This run uses the ASAP7 PDK with modified .lib files. The gates' delay, capacitance and power values were changed, so the results differ from those of the original ASAP7. The other PDK files (.lef, .gds, wire RC) are unchanged.

$ cat src/rtl/jio_ctrl.sv
// IO controller for jcscpu: decodes CU IO strobes and serves a TTY output FIFO,
// a one-deep keyboard register, plain output latches, switch reads and a status byte.
module jio_ctrl #(
  parameter int WIDTH = 8,
  parameter int NDEV  = 4,
  parameter int DEPTH = 8
) (
  input  logic                    CLK,
  input  logic                    reset,
  input  logic                    io_s,
  input  logic                    io_e,
  input  logic                    io_da,
  input  logic                    io_io,
  input  logic [WIDTH-1:0]        bus_in,
  output logic [WIDTH-1:0]        bus_out,
  output logic [WIDTH-1:0]        dev_sel,
  output logic [NDEV*WIDTH-1:0]   dev_out,
  input  logic [WIDTH-1:0]        sw_in,
  output logic [WIDTH-1:0]        tty_data,
  output logic                    tty_valid,
  input  logic                    tty_ready,
  input  logic [WIDTH-1:0]        kbd_data,
  input  logic                    kbd_valid,
  output logic                    kbd_ready,
  output logic                    ovf
);

  localparam int AW = $clog2(DEPTH);
  localparam int CW = AW + 1;

  logic                        io_s_q, io_e_q;
  logic                        rd_da_q, rd_io_q, rd_dev0_q;
  logic [WIDTH-1:0]            sel_q, sel_d;
  logic [NDEV-1:0][WIDTH-1:0]  dev_q, dev_d;
  logic [WIDTH-1:0]            kbd_hold_q, kbd_hold_d;
  logic                        kbd_full_q, kbd_full_d;
  logic                        ovf_q, ovf_d;
  logic [WIDTH-1:0]            mem [DEPTH];
  logic [AW-1:0]               wr_ptr_q, wr_ptr_d, rd_ptr_q, rd_ptr_d;
  logic [CW-1:0]               cnt_q, cnt_d;

  logic set_evt, rd_end, data_wr, addr_wr;
  logic sel_zero, sel_in_range, fifo_full, fifo_empty;
  logic pop, push_req, push, drop, rd_data_end, rd_stat_end;

  assign set_evt      = io_s & ~io_s_q;
  assign rd_end       = ~io_e & io_e_q;
  assign addr_wr      = set_evt & io_io & io_da;
  assign data_wr      = set_evt & io_io & ~io_da;
  assign sel_zero     = (sel_q == '0);
  assign sel_in_range = (sel_q < WIDTH'(NDEV));
  assign fifo_full    = (cnt_q == CW'(DEPTH));
  assign fifo_empty   = (cnt_q == '0);
  assign pop          = ~fifo_empty & tty_ready;
  assign push_req     = data_wr & sel_zero;
  // A full FIFO still accepts a push when the head leaves in the same cycle.
  assign push         = push_req & (~fifo_full | pop);
  assign drop         = push_req & fifo_full & ~pop;
  // Read side-effects use the qualifiers latched during the last io_e cycle.
  assign rd_data_end  = rd_end & ~rd_io_q & ~rd_da_q & rd_dev0_q;
  assign rd_stat_end  = rd_end & ~rd_io_q & rd_da_q;

  always_comb begin
    sel_d      = sel_q;
    dev_d      = dev_q;
    kbd_hold_d = kbd_hold_q;
    kbd_full_d = kbd_full_q;
    ovf_d      = ovf_q;
    wr_ptr_d   = wr_ptr_q;
    rd_ptr_d   = rd_ptr_q;
    cnt_d      = cnt_q;

    if (addr_wr) sel_d = bus_in;
    for (int k = 1; k < NDEV; k++)
      if (data_wr && sel_q == WIDTH'(k)) dev_d[k] = bus_in;
    dev_d[0] = '0;

    if (rd_data_end) kbd_full_d = 1'b0;
    else if (kbd_valid && !kbd_full_q) begin
      kbd_hold_d = kbd_data;
      kbd_full_d = 1'b1;
    end

    if (drop)             ovf_d = 1'b1;
    else if (rd_stat_end) ovf_d = 1'b0;

    if (push) wr_ptr_d = wr_ptr_q + AW'(1);
    if (pop)  rd_ptr_d = rd_ptr_q + AW'(1);
    case ({push, pop})
      2'b10:   cnt_d = cnt_q + CW'(1);
      2'b01:   cnt_d = cnt_q - CW'(1);
      default: cnt_d = cnt_q;
    endcase
  end

  always_ff @(posedge CLK) begin
    if (reset) begin
      io_s_q     <= 1'b0;
      io_e_q     <= 1'b0;
      rd_da_q    <= 1'b0;
      rd_io_q    <= 1'b0;
      rd_dev0_q  <= 1'b0;
      sel_q      <= '0;
      dev_q      <= '0;
      kbd_hold_q <= '0;
      kbd_full_q <= 1'b0;
      ovf_q      <= 1'b0;
      wr_ptr_q   <= '0;
      rd_ptr_q   <= '0;
      cnt_q      <= '0;
    end else begin
      io_s_q     <= io_s;
      io_e_q     <= io_e;
      if (io_e) begin
        rd_da_q   <= io_da;
        rd_io_q   <= io_io;
        rd_dev0_q <= sel_zero;
      end
      sel_q      <= sel_d;
      dev_q      <= dev_d;
      kbd_hold_q <= kbd_hold_d;
      kbd_full_q <= kbd_full_d;
      ovf_q      <= ovf_d;
      wr_ptr_q   <= wr_ptr_d;
      rd_ptr_q   <= rd_ptr_d;
      cnt_q      <= cnt_d;
    end
  end

  always_ff @(posedge CLK) begin
    if (!reset && push) mem[wr_ptr_q] <= bus_in;
  end

  always_comb begin
    bus_out = '0;
    if (io_e && !io_io) begin
      if (io_da) begin
        bus_out[7] = kbd_full_q;
        bus_out[6] = fifo_full;
        bus_out[5] = fifo_empty;
        bus_out[4] = ovf_q;
      end else if (sel_zero) begin
        bus_out = kbd_full_q ? kbd_hold_q : '0;
      end else if (sel_in_range) begin
        bus_out = sw_in;
      end
    end
  end

  assign dev_sel   = sel_q;
  assign dev_out   = dev_q;
  assign tty_data  = mem[rd_ptr_q];
  assign tty_valid = ~fifo_empty;
  assign kbd_ready = ~kbd_full_q;
  assign ovf       = ovf_q;

endmodule

$ cat config.mk
export PLATFORM = asap7
export DESIGN_NAME = jio_ctrl
export DESIGN_NICKNAME = d
export VERILOG_FILES = /design/src/rtl/jio_ctrl.sv
export SDC_FILE = /design/constraint.sdc
export NUM_CORES = 1
export LEC_CHECK = 0
export BC_NLDM_LIB_FILES = /design/modified/asap7sc7p5t_AO_RVT_FF_nldm_211120.lib /design/modified/asap7sc7p5t_INVBUF_RVT_FF_nldm_220122.lib /design/modified/asap7sc7p5t_OA_RVT_FF_nldm_211120.lib /design/modified/asap7sc7p5t_SIMPLE_RVT_FF_nldm_211120.lib /design/modified/asap7sc7p5t_SEQ_RVT_FF_nldm_220123.lib
export BUFFER_PORTS_ARGS = -buffer_cell BUFx3_ASAP7_75t_R
export CAP_MARGIN = 20
export CORE_ASPECT_RATIO = 0.9
export CORE_UTILIZATION = 35
export CORNER = BC
export DETAILED_ROUTE_END_ITERATION = 12
export HOLD_SLACK_MARGIN = 3.0
export PLACE_DENSITY_LB_ADDON = 0.15
export RECOVER_POWER = 100
export SLEW_MARGIN = 20
export SYNTH_ARGS = -nofsm -noshare
export SYNTH_HDL_FRONTEND = slang
export SYNTH_SLANG_ARGS = --single-unit
$ cat constraint.sdc
# times in ps, capacitances in fF
create_clock -name CLK -period 235 [get_ports CLK]
set_input_delay 47 -clock CLK [delete_from_list [all_inputs] [get_ports CLK]]
set_output_delay 47 -clock CLK [all_outputs]
set_load 10 [all_outputs]
$ cat asap7_excerpts/config.mk
# From asap7/config.mk (excerpt)
# A value set with ?= is a default, which the design's own settings replace.
export DONT_USE_CELLS          = *x1p*_ASAP7* *xp*_ASAP7*
export DONT_USE_CELLS          += SDF* ICG*
export IO_PLACER_H             ?= M4
export IO_PLACER_V             ?= M5
export MIN_ROUTING_LAYER       ?= M2
export MIN_CLK_ROUTING_LAYER   ?= M4
export MAX_ROUTING_LAYER       ?= M7
$ cat asap7_excerpts/tech.lef
# From asap7/lef/asap7_tech_1x_201209.lef (excerpt)
LAYER M1
  TYPE ROUTING ;
  DIRECTION VERTICAL ;
  PITCH 0.036 ;
  WIDTH 0.018 ;
END M1
LAYER M2
  TYPE ROUTING ;
  DIRECTION HORIZONTAL ;
  WIDTH 0.018 ;
  PITCH 0.045 0.036 ;
END M2
LAYER M3
  TYPE ROUTING ;
  DIRECTION VERTICAL ;
  PITCH 0.036 ;
  WIDTH 0.018 ;
END M3
LAYER M4
  TYPE ROUTING ;
  DIRECTION HORIZONTAL ;
  PITCH 0.048 ;
  WIDTH 0.024 ;
END M4
LAYER M5
  TYPE ROUTING ;
  DIRECTION VERTICAL ;
  PITCH 0.048 ;
  WIDTH 0.024 ;
END M5
LAYER M6
  TYPE ROUTING ;
  DIRECTION HORIZONTAL ;
  PITCH 0.064 ;
  WIDTH 0.032 ;
END M6
LAYER M7
  TYPE ROUTING ;
  DIRECTION VERTICAL ;
  PITCH 0.064 ;
  WIDTH 0.032 ;
  TYPE ROUTING ;
  DIRECTION VERTICAL ;
END M7
# From asap7/lef/asap7sc7p5t_28_R_1x_220121a.lef (excerpt)
SITE asap7sc7p5t
  CLASS CORE ;
  SIZE 0.054 BY 0.270 ;
END asap7sc7p5t
$ cat asap7_excerpts/setRC.tcl
# From asap7/setRC.tcl (excerpt)
# Resistance in kohm and capacitance in fF, per um of wire. Final timing uses extracted values instead.
set_layer_rc -layer M2 -resistance 4.62311E-02 -capacitance 1.84542E-01
set_layer_rc -layer M3 -resistance 3.63251E-02 -capacitance 1.53955E-01
set_layer_rc -layer M4 -resistance 2.03083E-02 -capacitance 1.89434E-01
set_layer_rc -layer M5 -resistance 1.93005E-02 -capacitance 1.71593E-01
set_layer_rc -layer M6 -resistance 1.18619E-02 -capacitance 1.76146E-01
set_layer_rc -layer M7 -resistance 1.25311E-02 -capacitance 1.47030E-01
set_wire_rc -signal -resistance 3.23151E-02 -capacitance 1.73323E-01
set_wire_rc -clock -resistance 5.13971E-02 -capacitance 1.44549E-01
$ cat asap7_excerpts/modified/cells.lib
/* modified .lib (not the original values) */
/* Excerpt of the modified library that the flow read. It holds, for a selection of cell families,
   the type with the most total area after synthesis. It also covers part of the worst setup path
   after synthesis. Some of that path's arcs have their delay table, with only the index points near
   the path's slews and loads. Where several tables fit an arc's edges, the slowest sets its delay;
   tables that set no delay on this path are left out. The other tables are samples, cut to their
   first index points. Units and nominal conditions, the same in each file, are given once. Other
   cells, attributes and tables are omitted. */
/* /design/modified/asap7sc7p5t_AO_RVT_FF_nldm_211120.lib (modified) */
library (asap7sc7p5t_AO_RVT_FF_nldm_211120) {
  delay_model : table_lookup;
  capacitive_load_unit (1,ff);
  leakage_power_unit : "1pW";
  time_unit : "1ps";
  voltage_unit : "1V";
  input_threshold_pct_fall : 50;
  input_threshold_pct_rise : 50;
  nom_voltage : 0.77;
  output_threshold_pct_fall : 50;
  output_threshold_pct_rise : 50;
  slew_lower_threshold_pct_fall : 10;
  slew_lower_threshold_pct_rise : 10;
  slew_upper_threshold_pct_fall : 90;
  slew_upper_threshold_pct_rise : 90;
  lu_table_template (delay_template_7x7_x1) {
    variable_1 : input_net_transition;
    variable_2 : total_output_net_capacitance;
  }
  cell (AO21x1_ASAP7_75t_R) {
    area : 0.08748;
    leakage_power () {
      value : 143.526;
    }
    pin (Y) {
      direction : output;
      function : "(A1 * A2) + (B)";
    }
    pin (A1) {
      direction : input;
      capacitance : 0.589008;
    }
    pin (A2) {
      direction : input;
      capacitance : 0.602464;
    }
    pin (B) {
      direction : input;
      capacitance : 0.60274;
    }
  }
  cell (AO32x1_ASAP7_75t_R) {
    area : 0.11664;
    pin (Y) {
      direction : output;
      function : "(A1 * A2 * A3) + (B1 * B2)";
      timing () {
        related_pin : "B1";
        timing_sense : positive_unate;
        timing_type : combinational;
        when : "(A1 * A2 * !A3 * B2)";
        cell_rise (delay_template_7x7_x1) {
          index_1 ("5, 10, 20");
          index_2 ("0.72, 1.44");
          values ( \
            "13.4663, 15.6904", \
            "14.6586, 16.878", \
            "16.7933, 19.0087" \
          );
        }
      }
    }
    pin (A1) {
      direction : input;
      capacitance : 0.528136;
    }
    pin (A2) {
      direction : input;
      capacitance : 0.44625;
    }
    pin (A3) {
      direction : input;
      capacitance : 0.491576;
    }
    pin (B1) {
      direction : input;
      capacitance : 0.461614;
    }
    pin (B2) {
      direction : input;
      capacitance : 0.420935;
    }
  }
}
/* /design/modified/asap7sc7p5t_INVBUF_RVT_FF_nldm_220122.lib (modified) */
library (asap7sc7p5t_INVBUF_RVT_FF_nldm_211120) {
  lu_table_template (delay_template_7x7_x1) {
    variable_1 : input_net_transition;
    variable_2 : total_output_net_capacitance;
  }
  cell (BUFx2_ASAP7_75t_R) {
    area : 0.0729;
    leakage_power () {
      value : 81.7599;
    }
    pin (Y) {
      direction : output;
      function : "A";
      timing () {
        related_pin : "A";
        timing_sense : positive_unate;
        timing_type : combinational;
        cell_rise (delay_template_7x7_x1) {
          index_1 ("5, 10");
          index_2 ("1.44, 2.88, 5.76");
          values ( \
            "10.2664, 12.1166, 15.3975", \
            "11.5, 13.3455, 16.6284" \
          );
        }
      }
    }
    pin (A) {
      direction : input;
      capacitance : 0.582812;
    }
  }
  cell (INVx1_ASAP7_75t_R) {
    area : 0.04374;
    leakage_power () {
      value : 39.1394;
    }
    pin (Y) {
      direction : output;
      function : "!A";
      timing () {
        related_pin : "A";
        timing_sense : negative_unate;
        timing_type : combinational;
        cell_rise (delay_template_7x7_x1) {
          index_1 ("20, 40, 80, 160");
          index_2 ("1.44, 2.88");
          values ( \
            "9.59032, 13.3417", \
            "12.7705, 17.7958", \
            "17.2559, 23.9546", \
            "23.4934, 32.4187" \
          );
        }
      }
    }
    pin (A) {
      direction : input;
      capacitance : 0.683716;
    }
  }
}
/* /design/modified/asap7sc7p5t_OA_RVT_FF_nldm_211120.lib (modified) */
library (asap7sc7p5t_OA_RVT_FF_nldm_211120) {
  lu_table_template (delay_template_7x7_x1) {
    variable_1 : input_net_transition;
    variable_2 : total_output_net_capacitance;
  }
  power_lut_template (power_template_7x7_x1) {
    variable_1 : input_transition_time;
    variable_2 : total_output_net_capacitance;
  }
  cell (OA211x2_ASAP7_75t_R) {
    area : 0.11664;
    leakage_power () {
      value : 117.561;
    }
    pin (Y) {
      direction : output;
      function : "(A1 * B * C) + (A2 * B * C)";
      timing () {
        related_pin : "A1";
        timing_sense : positive_unate;
        timing_type : combinational;
        cell_rise (delay_template_7x7_x1) {
          index_1 ("5, 10, 20");
          index_2 ("1.44, 2.88");
          values ( \
            "12.3898, 14.2358", \
            "13.2984, 15.0832", \
            "15.0477, 16.8759" \
          );
        }
      }
      internal_power () {
        related_pin : "C";
        when : "(!A1 * A2 * B)";
        rise_power (power_template_7x7_x1) {
          index_1 ("5, 10");
          index_2 ("1.44, 2.88, 5.76");
          values ( \
            "0.29992, 0.307761, 0.319828", \
            "0.297139, 0.304714, 0.316886" \
          );
        }
      }
    }
    pin (A1) {
      direction : input;
      capacitance : 0.660223;
    }
    pin (A2) {
      direction : input;
      capacitance : 0.695911;
    }
    pin (B) {
      direction : input;
      capacitance : 0.533161;
    }
    pin (C) {
      direction : input;
      capacitance : 0.545658;
    }
  }
}
/* /design/modified/asap7sc7p5t_SIMPLE_RVT_FF_nldm_211120.lib (modified) */
library (asap7sc7p5t_SIMPLE_RVT_FF_nldm_250407) {
  lu_table_template (delay_template_7x7) {
    variable_1 : input_net_transition;
    variable_2 : total_output_net_capacitance;
  }
  power_lut_template (power_template_7x7) {
    variable_1 : input_transition_time;
    variable_2 : total_output_net_capacitance;
  }
  cell (AND3x1_ASAP7_75t_R) {
    area : 0.08748;
    cell_leakage_power : 62.5478;
    leakage_power () {
      value : 62.5478;
    }
    pin (Y) {
      direction : output;
      function : "(A * B * C)";
      timing () {
        related_pin : "C";
        timing_sense : positive_unate;
        timing_type : combinational;
        cell_rise (delay_template_7x7) {
          index_1 ("5, 10");
          index_2 ("2.88, 5.76, 11.52");
          values ( \
            "18.6275, 24.7868, 36.525", \
            "19.1414, 25.2949, 37.0464" \
          );
        }
      }
    }
    pin (A) {
      direction : input;
      capacitance : 0.594523;
    }
    pin (B) {
      direction : input;
      capacitance : 0.557327;
    }
    pin (C) {
      direction : input;
      capacitance : 0.587329;
    }
  }
  cell (FAx1_ASAP7_75t_R) {
    area : 0.20412;
    cell_leakage_power : 143.976;
    leakage_power () {
      value : 143.976;
    }
    pin (CON) {
      direction : output;
      function : "(!A * !B) + (!A * !CI) + (!B * !CI)";
      timing () {
        related_pin : "A";
        timing_sense : negative_unate;
        timing_type : combinational;
        cell_rise (delay_template_7x7) {
          index_1 ("5, 10, 20");
          index_2 ("0.72, 1.44");
          values ( \
            "10.1132, 12.8347", \
            "11.0883, 13.819", \
            "12.872, 15.6025" \
          );
        }
      }
    }
    pin (SN) {
      direction : output;
      function : "(A * B * !CI) + (A * !B * CI) + (!A * B * CI) + (!A * !B * !CI)";
    }
    pin (A) {
      direction : input;
      capacitance : 2.47237;
    }
    pin (B) {
      direction : input;
      capacitance : 2.7128;
    }
    pin (CI) {
      direction : input;
      capacitance : 1.99806;
    }
  }
  cell (NAND2x1_ASAP7_75t_R) {
    area : 0.08748;
    cell_leakage_power : 113.185;
    leakage_power () {
      value : 113.185;
    }
    pin (Y) {
      direction : output;
      function : "(!A) + (!B)";
      timing () {
        related_pin : "A";
        timing_sense : negative_unate;
        timing_type : combinational;
        cell_rise (delay_template_7x7) {
          index_1 ("5, 10, 20");
          index_2 ("0.72, 1.44, 2.88");
          values ( \
            "4.65296, 5.85432, 8.18958", \
            "5.63639, 6.84492, 9.19608", \
            "7.37658, 8.81454, 11.2584" \
          );
        }
      }
      internal_power () {
        related_pin : "B";
        rise_power (power_template_7x7) {
          index_1 ("5, 10");
          index_2 ("0.72, 1.44, 2.88");
          values ( \
            "0.370359, 0.404922, 0.436546", \
            "0.337789, 0.367776, 0.402655" \
          );
        }
      }
    }
    pin (A) {
      direction : input;
      capacitance : 0.927923;
    }
    pin (B) {
      direction : input;
      capacitance : 0.929273;
    }
  }
  cell (NOR2x1_ASAP7_75t_R) {
    area : 0.08748;
    cell_leakage_power : 54.5888;
    leakage_power () {
      value : 54.5888;
    }
    pin (Y) {
      direction : output;
      function : "(!A * !B)";
      timing () {
        related_pin : "A";
        timing_sense : negative_unate;
        timing_type : combinational;
        cell_rise (delay_template_7x7) {
          index_1 ("5, 10, 20");
          index_2 ("0.72, 1.44");
          values ( \
            "5.07968, 6.49394", \
            "5.9921, 7.4515", \
            "7.16759, 8.9076" \
          );
        }
      }
    }
    pin (A) {
      direction : input;
      capacitance : 1.39448;
    }
    pin (B) {
      direction : input;
      capacitance : 1.41336;
    }
  }
  cell (OR3x1_ASAP7_75t_R) {
    area : 0.08748;
    cell_leakage_power : 109.21;
    leakage_power () {
      value : 109.21;
    }
    pin (Y) {
      direction : output;
      function : "(A) + (B) + (C)";
      timing () {
        related_pin : "A";
        timing_sense : positive_unate;
        timing_type : combinational;
        cell_rise (delay_template_7x7) {
          index_1 ("5, 10");
          index_2 ("0.72, 1.44, 2.88");
          values ( \
            "5.5919, 6.75702, 8.94085", \
            "6.37963, 7.54622, 9.73426" \
          );
        }
      }
    }
    pin (A) {
      direction : input;
      capacitance : 0.725601;
    }
    pin (B) {
      direction : input;
      capacitance : 0.680638;
    }
    pin (C) {
      direction : input;
      capacitance : 0.717357;
    }
  }
  cell (TIELOx1_ASAP7_75t_R) {
    area : 0.04374;
    cell_leakage_power : 1.42434;
    leakage_power () {
      value : 1.42434;
    }
    pin (L) {
      direction : output;
      function : "0";
    }
  }
  cell (XNOR2x1_ASAP7_75t_R) {
    area : 0.17496;
    cell_leakage_power : 294.932;
    leakage_power () {
      value : 294.932;
    }
    pin (Y) {
      direction : output;
      function : "(A * B) + (!A * !B)";
      timing () {
        related_pin : "A";
        timing_sense : non_unate;
        timing_type : combinational;
        cell_rise (delay_template_7x7) {
          index_1 ("5, 10");
          index_2 ("0.72, 1.44, 2.88");
          values ( \
            "4.67044, 5.9184, 8.3165", \
            "5.65838, 6.88281, 9.27895" \
          );
        }
      }
    }
    pin (A) {
      direction : input;
      capacitance : 1.81572;
    }
    pin (B) {
      direction : input;
      capacitance : 1.83518;
    }
  }
}
/* /design/modified/asap7sc7p5t_SEQ_RVT_FF_nldm_220123.lib (modified) */
library (asap7sc7p5t_SEQ_RVT_FF_nldm_220123) {
  lu_table_template (delay_template_7x7) {
    variable_1 : input_net_transition;
    variable_2 : total_output_net_capacitance;
  }
  power_lut_template (passive_power_template_7x1) {
    variable_1 : input_transition_time;
  }
  cell (DFFHQNx1_ASAP7_75t_R) {
    area : 0.2916;
    leakage_power () {
      value : 268.242;
    }
    pin (QN) {
      direction : output;
      function : "IQN";
      timing () {
        related_pin : "CLK";
        timing_sense : non_unate;
        timing_type : rising_edge;
        cell_fall (delay_template_7x7) {
          index_1 ("5, 10");
          index_2 ("5.76, 11.52, 23.04");
          values ( \
            "47.4, 61.2909, 86.9129", \
            "48.8368, 62.7139, 88.3512" \
          );
        }
      }
    }
    pin (CLK) {
      direction : input;
      capacitance : 0.553331;
      internal_power () {
        when : "(!D * !QN)";
        fall_power (passive_power_template_7x1) {
          index_1 ("5, 10, 20");
          values ( \
            "1.09491, 1.08607, 1.0782" \
          );
        }
      }
    }
    pin (D) {
      direction : input;
      capacitance : 0.658631;
    }
    ff (IQN,IQNN) {
      clocked_on : "CLK";
      next_state : "!D";
    }
  }
}
(results with the modified .lib)
# Cells and area after synthesis, for the excerpt's cell types
# cell_type count area_um2
set synth_cell_usage {}
lappend synth_cell_usage {DFFHQNx1 124 36.158}
lappend synth_cell_usage {NAND2x1 134 11.722}
lappend synth_cell_usage {OA211x2 68 7.932}
lappend synth_cell_usage {INVx1 80 3.499}
lappend synth_cell_usage {BUFx2 43 3.135}
lappend synth_cell_usage {AO21x1 19 1.662}
lappend synth_cell_usage {OR3x1 17 1.487}
lappend synth_cell_usage {AND3x1 11 0.962}
lappend synth_cell_usage {AO32x1 5 0.583}
lappend synth_cell_usage {NOR2x1 5 0.437}
lappend synth_cell_usage {FAx1 1 0.204}
lappend synth_cell_usage {XNOR2x1 1 0.175}
lappend synth_cell_usage {TIELOx1 1 0.044}
lappend synth_cell_usage {{types not in the excerpt (23)} 169 18.648}
lappend synth_cell_usage {total 678 86.649}

# Slew, load and delay along the worst setup path after synthesis
# Ideal clock, no wire load.
dict set report synth_launch {
  kind {reg-to-output}
  launch_clock_arrival_ps 0.0
}
# cell_type arc edge_in_out input_slew_ps fanout output_load_fF arc_delay_ps out_arrival_ps
set synth_arcs {}
lappend synth_arcs {DFFHQNx1 {CLK to QN} {rise to fall} 0.0 7 14.35 66.2 66.2}
lappend synth_arcs {INVx1 {A to Y} {fall to rise} 73.3 3 1.84 18.3 84.5}
lappend synth_arcs {AND3x1 {A to Y} {rise to rise} 22.5 4 1.84 18.6 103.1}
lappend synth_arcs {AO32x1 {B1 to Y} {rise to rise} 12.1 1 0.59 14.7 117.8}
lappend synth_arcs {AND3x1 {C to Y} {rise to rise} 7.4 1 10.00 33.7 151.4}
dict set report synth_path_end {
  arrival_time_ps 151.4
  required_time_ps 188.0
  slack_ps 36.6
}

(results with the modified .lib)
==> impl_metrics.yaml <==
clocking:
  cts_buffers: 17
  cts_root_buf: "BUFx4"
  cts_sinks: 124
  cts_buffer_depth: 2
  clkTransAtPathRegs_ps: 11
  htree_num_levels: 4
  cts_tree: "built"
  clkLatencyLatePin_ps: 49
cells_and_area:
  fin_cells: 858
  syn_to_final_growth_pct: 15.2
  finalInstanceArea_um2: 99.8
  num-nets-final: 770
  layout_commonest_cell: "NAND2x1"
  nFillCells: 1213
  finish.utilization_pct: 41.4
  drive_above_1_share_pct: 40.9
  antenna_cells: 0
  layout_common_cells: "NAND2x1, DFFHQNx1, INVx1"
pwr:
  irDropWorstVdd_v: 0.0196
  pwr-share-seq_pct: 36.0
  power_density_nw_per_um2: 38200
  p_total_mw: 3.82
  intPower_mw: 2.88
  p_leak_nw: 93.6
  p_clk_share_pct: 37.2
  p_sw_mw: 0.941
  swShare_pct: 24.6
  power_frac_comb_pct: 26.9
setup_path:
  crit_cells: 6
  critPathBufInv: 1
  startpoint_type: "flop"
  reg2reg_from: "cnt_q[0]"
  reg2reg_to: "cnt_q[2]"
  cp_cell_sequence: "AND4x1 -> AND3x4 -> AND3x4 -> AO32x1 -> AND3x1 -> BUFx6f"
  crit_path_start: "dev_sel[3]"
  crit_end: "bus_out[2]"
  path_max_fanout: 4
  critical-path-slowest-cell: "DFFHQNx1"
  critical_path_class: "reg2out"
  r2r_cells: 8
  cp_data_arrival_time_ps: 183
  crit_family: "simple AND/OR/NAND/NOR gates"
  required_ps: 188
  r2r_setup_slack_ps: 58
  end_kind: "output pin"
  slowest_delay_ps: 37
  crit_top_cell: "AND3x4"
sta:
  rsz0062_at_grt: "true"
  skew_ps: 3.76
  hold_viol_final: 0
  period_share_pct: 98.1
  slew_headroom_pct: 63.8
  period_minus_slack_ps: 230
  slew_violations: 0
  fin_hold_ws_ps: 7.66
  max_freq_mhz: 4340
  setup_tns_ps: 0
  setup_viol: 0
  setup_slack_ps: 4.51
  worst_slew_pin_slew_ps: 116
detailed_routing:
  drc: 0
  wirelength_mm: 1.84
  wl_per_cell_um: 2.14
  ant_nets: 0
  firstDrtPassIters: 5
  via_per_inst: 7.07
  drt_first_iter_violations: 96
  vias: 6062
logic_synthesis:
  synth_area_leader_cell: "DFFHQNx1"
  synth_seq_area_share_pct: 41.7
  yosys_warnings: 1
  netlist_area_um2: 86.6
  yosys.cell_types.count: 36
  synth_top_cell_area_share_pct: 41.7
  synthCells: 678
  synth-seq-cells: 124
  async_flop_share_pct: 0
  syn_avg_cell_area_um2: 0.128
  ys.flop_type: "DFFHQNx1"
  synth_area_leaders: "DFFHQNx1, NAND2x1, OA211x2, OA21x2, INVx1"
placed_design:
  dp_hpwl_mm: 1.30
  gp_congestion: 0.533
  dpl_cell_area_um2: 93.1
  io_buffers: 82
  place_inst: 820
  pre_cts_slack_ps: 41.3
die:
  coreArea_um2: 241
  start_util_pct: 36.0
  die_h_um: 16.9
  die_x_um: 18.6
  dieArea_um2: 315
  num_rows: 54
  ios: 91
run_status:
  status: "completed"
global_route:
  grtUsageTotal_pct: 7.30
  grt_max_degree: 56
  grt_pass1_wl_mm: 2.90
  grt_overflow: 0
  grt_pass1_vias: 5606
hold_path:
  min_path_cells: 2
  hold_path.class: "in2reg"
job:
  drv_cap: 0
registers in the layout (all words and copies together) (netlist names), named ones only:
register	cells
mem	64
kbd_full_q	1
wr_ptr_q	3
kbd_hold_q	8
cnt_q	4
rd_da_q	1
ovf	1
io_s_q	1
io_e_q	1
rd_ptr_q	3
rd_dev0_q	1
rd_io_q	1
dev_out	24
dev_sel	8
worst min-delay path by stage:
stage          slack, ps   startpoint       endpoint
3_5_place_dp          35    mem[5][0]      mem[5][0]
4_1_cts                5         io_s         io_s_q
5_1_grt                3  kbd_data[3]  kbd_hold_q[3]
2_1_floorplan         35    mem[5][0]      mem[5][0]
6_report               8  kbd_data[3]  kbd_hold_q[3]
3_3_place_gp          35    mem[5][0]      mem[5][0]
cells in the mapped netlist, types with 2 or more instances:
master and count:
OAI21x1 11, OA21x2 77, AND4x1 4, AO32x1 5, AOI211x1 2, BUFx6f 3
AO21x1 19, OR2x2 14, AND3x1 11, BUFx2 43, AND2x2 8, NOR3x1 2
OR4x1 3, OR3x1 17, DFFHQNx1 124, AND5x2 2, OA211x2 68, NAND3x1 5
NOR2x1 5, OR5x1 10, BUFx3 15, AOI21x1 4, INVx1 80, NAND2x1 134
layer usage:
metal	wire [um]	global-route usage (%)
M2	820	17.8
M3	800	13.1
M4	179	3.21
M5	37	1.82
M6	0	0
M7	0	0
cells by family (layout without fill, tap and decap cells):
logic type | count (synthesis) | in the layout | synth area share, %
AOI/OAI and AO/OA | 188 | 188 | 23.5
xor gates and xnor gates | 3 | 3 | 0.572
adders and majority gates | 1 | 1 | 0.236
buffers and inverters | 141 | 206 | 9.68
DFF | 124 | 124 | 41.7
other | 1 | 8 | 0.0505
and+or+nand+nor | 220 | 220 | 24.2
power groups by stage:
stage               registers, mW  logic [mW]  clock network [mW]
floorplan                    1.40       0.836                   0
CTS                          1.38        1.02                1.43
detailed placement           1.41        1.01                   0
global route                 1.37        1.06                1.46
finish                       1.37        1.03                1.42
global placement             1.41        1.01                   0
what timing repair did:
item | in CTS | in global routing
gates resized for setup | 9 | 11
hold endpoints to repair | 1 | 0
setup endpoints to repair | 12 | 15
gates cloned | 0 | 0
setup buffers | 1 | 4
hold buffers | 1 | 0
pin swaps | 2 | 0
layout make-up:
cell class / instances / area [um^2] / share of cell area [%]
multi-input combinational: 412 / 42.1 / 42.1
sequential: 124 / 36.2 / 36.2
timing repair buffer: 94 / 8.19 / 8.21
clock buffer: 24 / 5.42 / 5.43
inverter: 80 / 3.51 / 3.52
tap: 108 / 3.15 / 3.15
clock inverter: 8 / 0.948 / 0.949
tie: 8 / 0.350 / 0.351
Note: power is estimated with default switching activity, not from simulation.
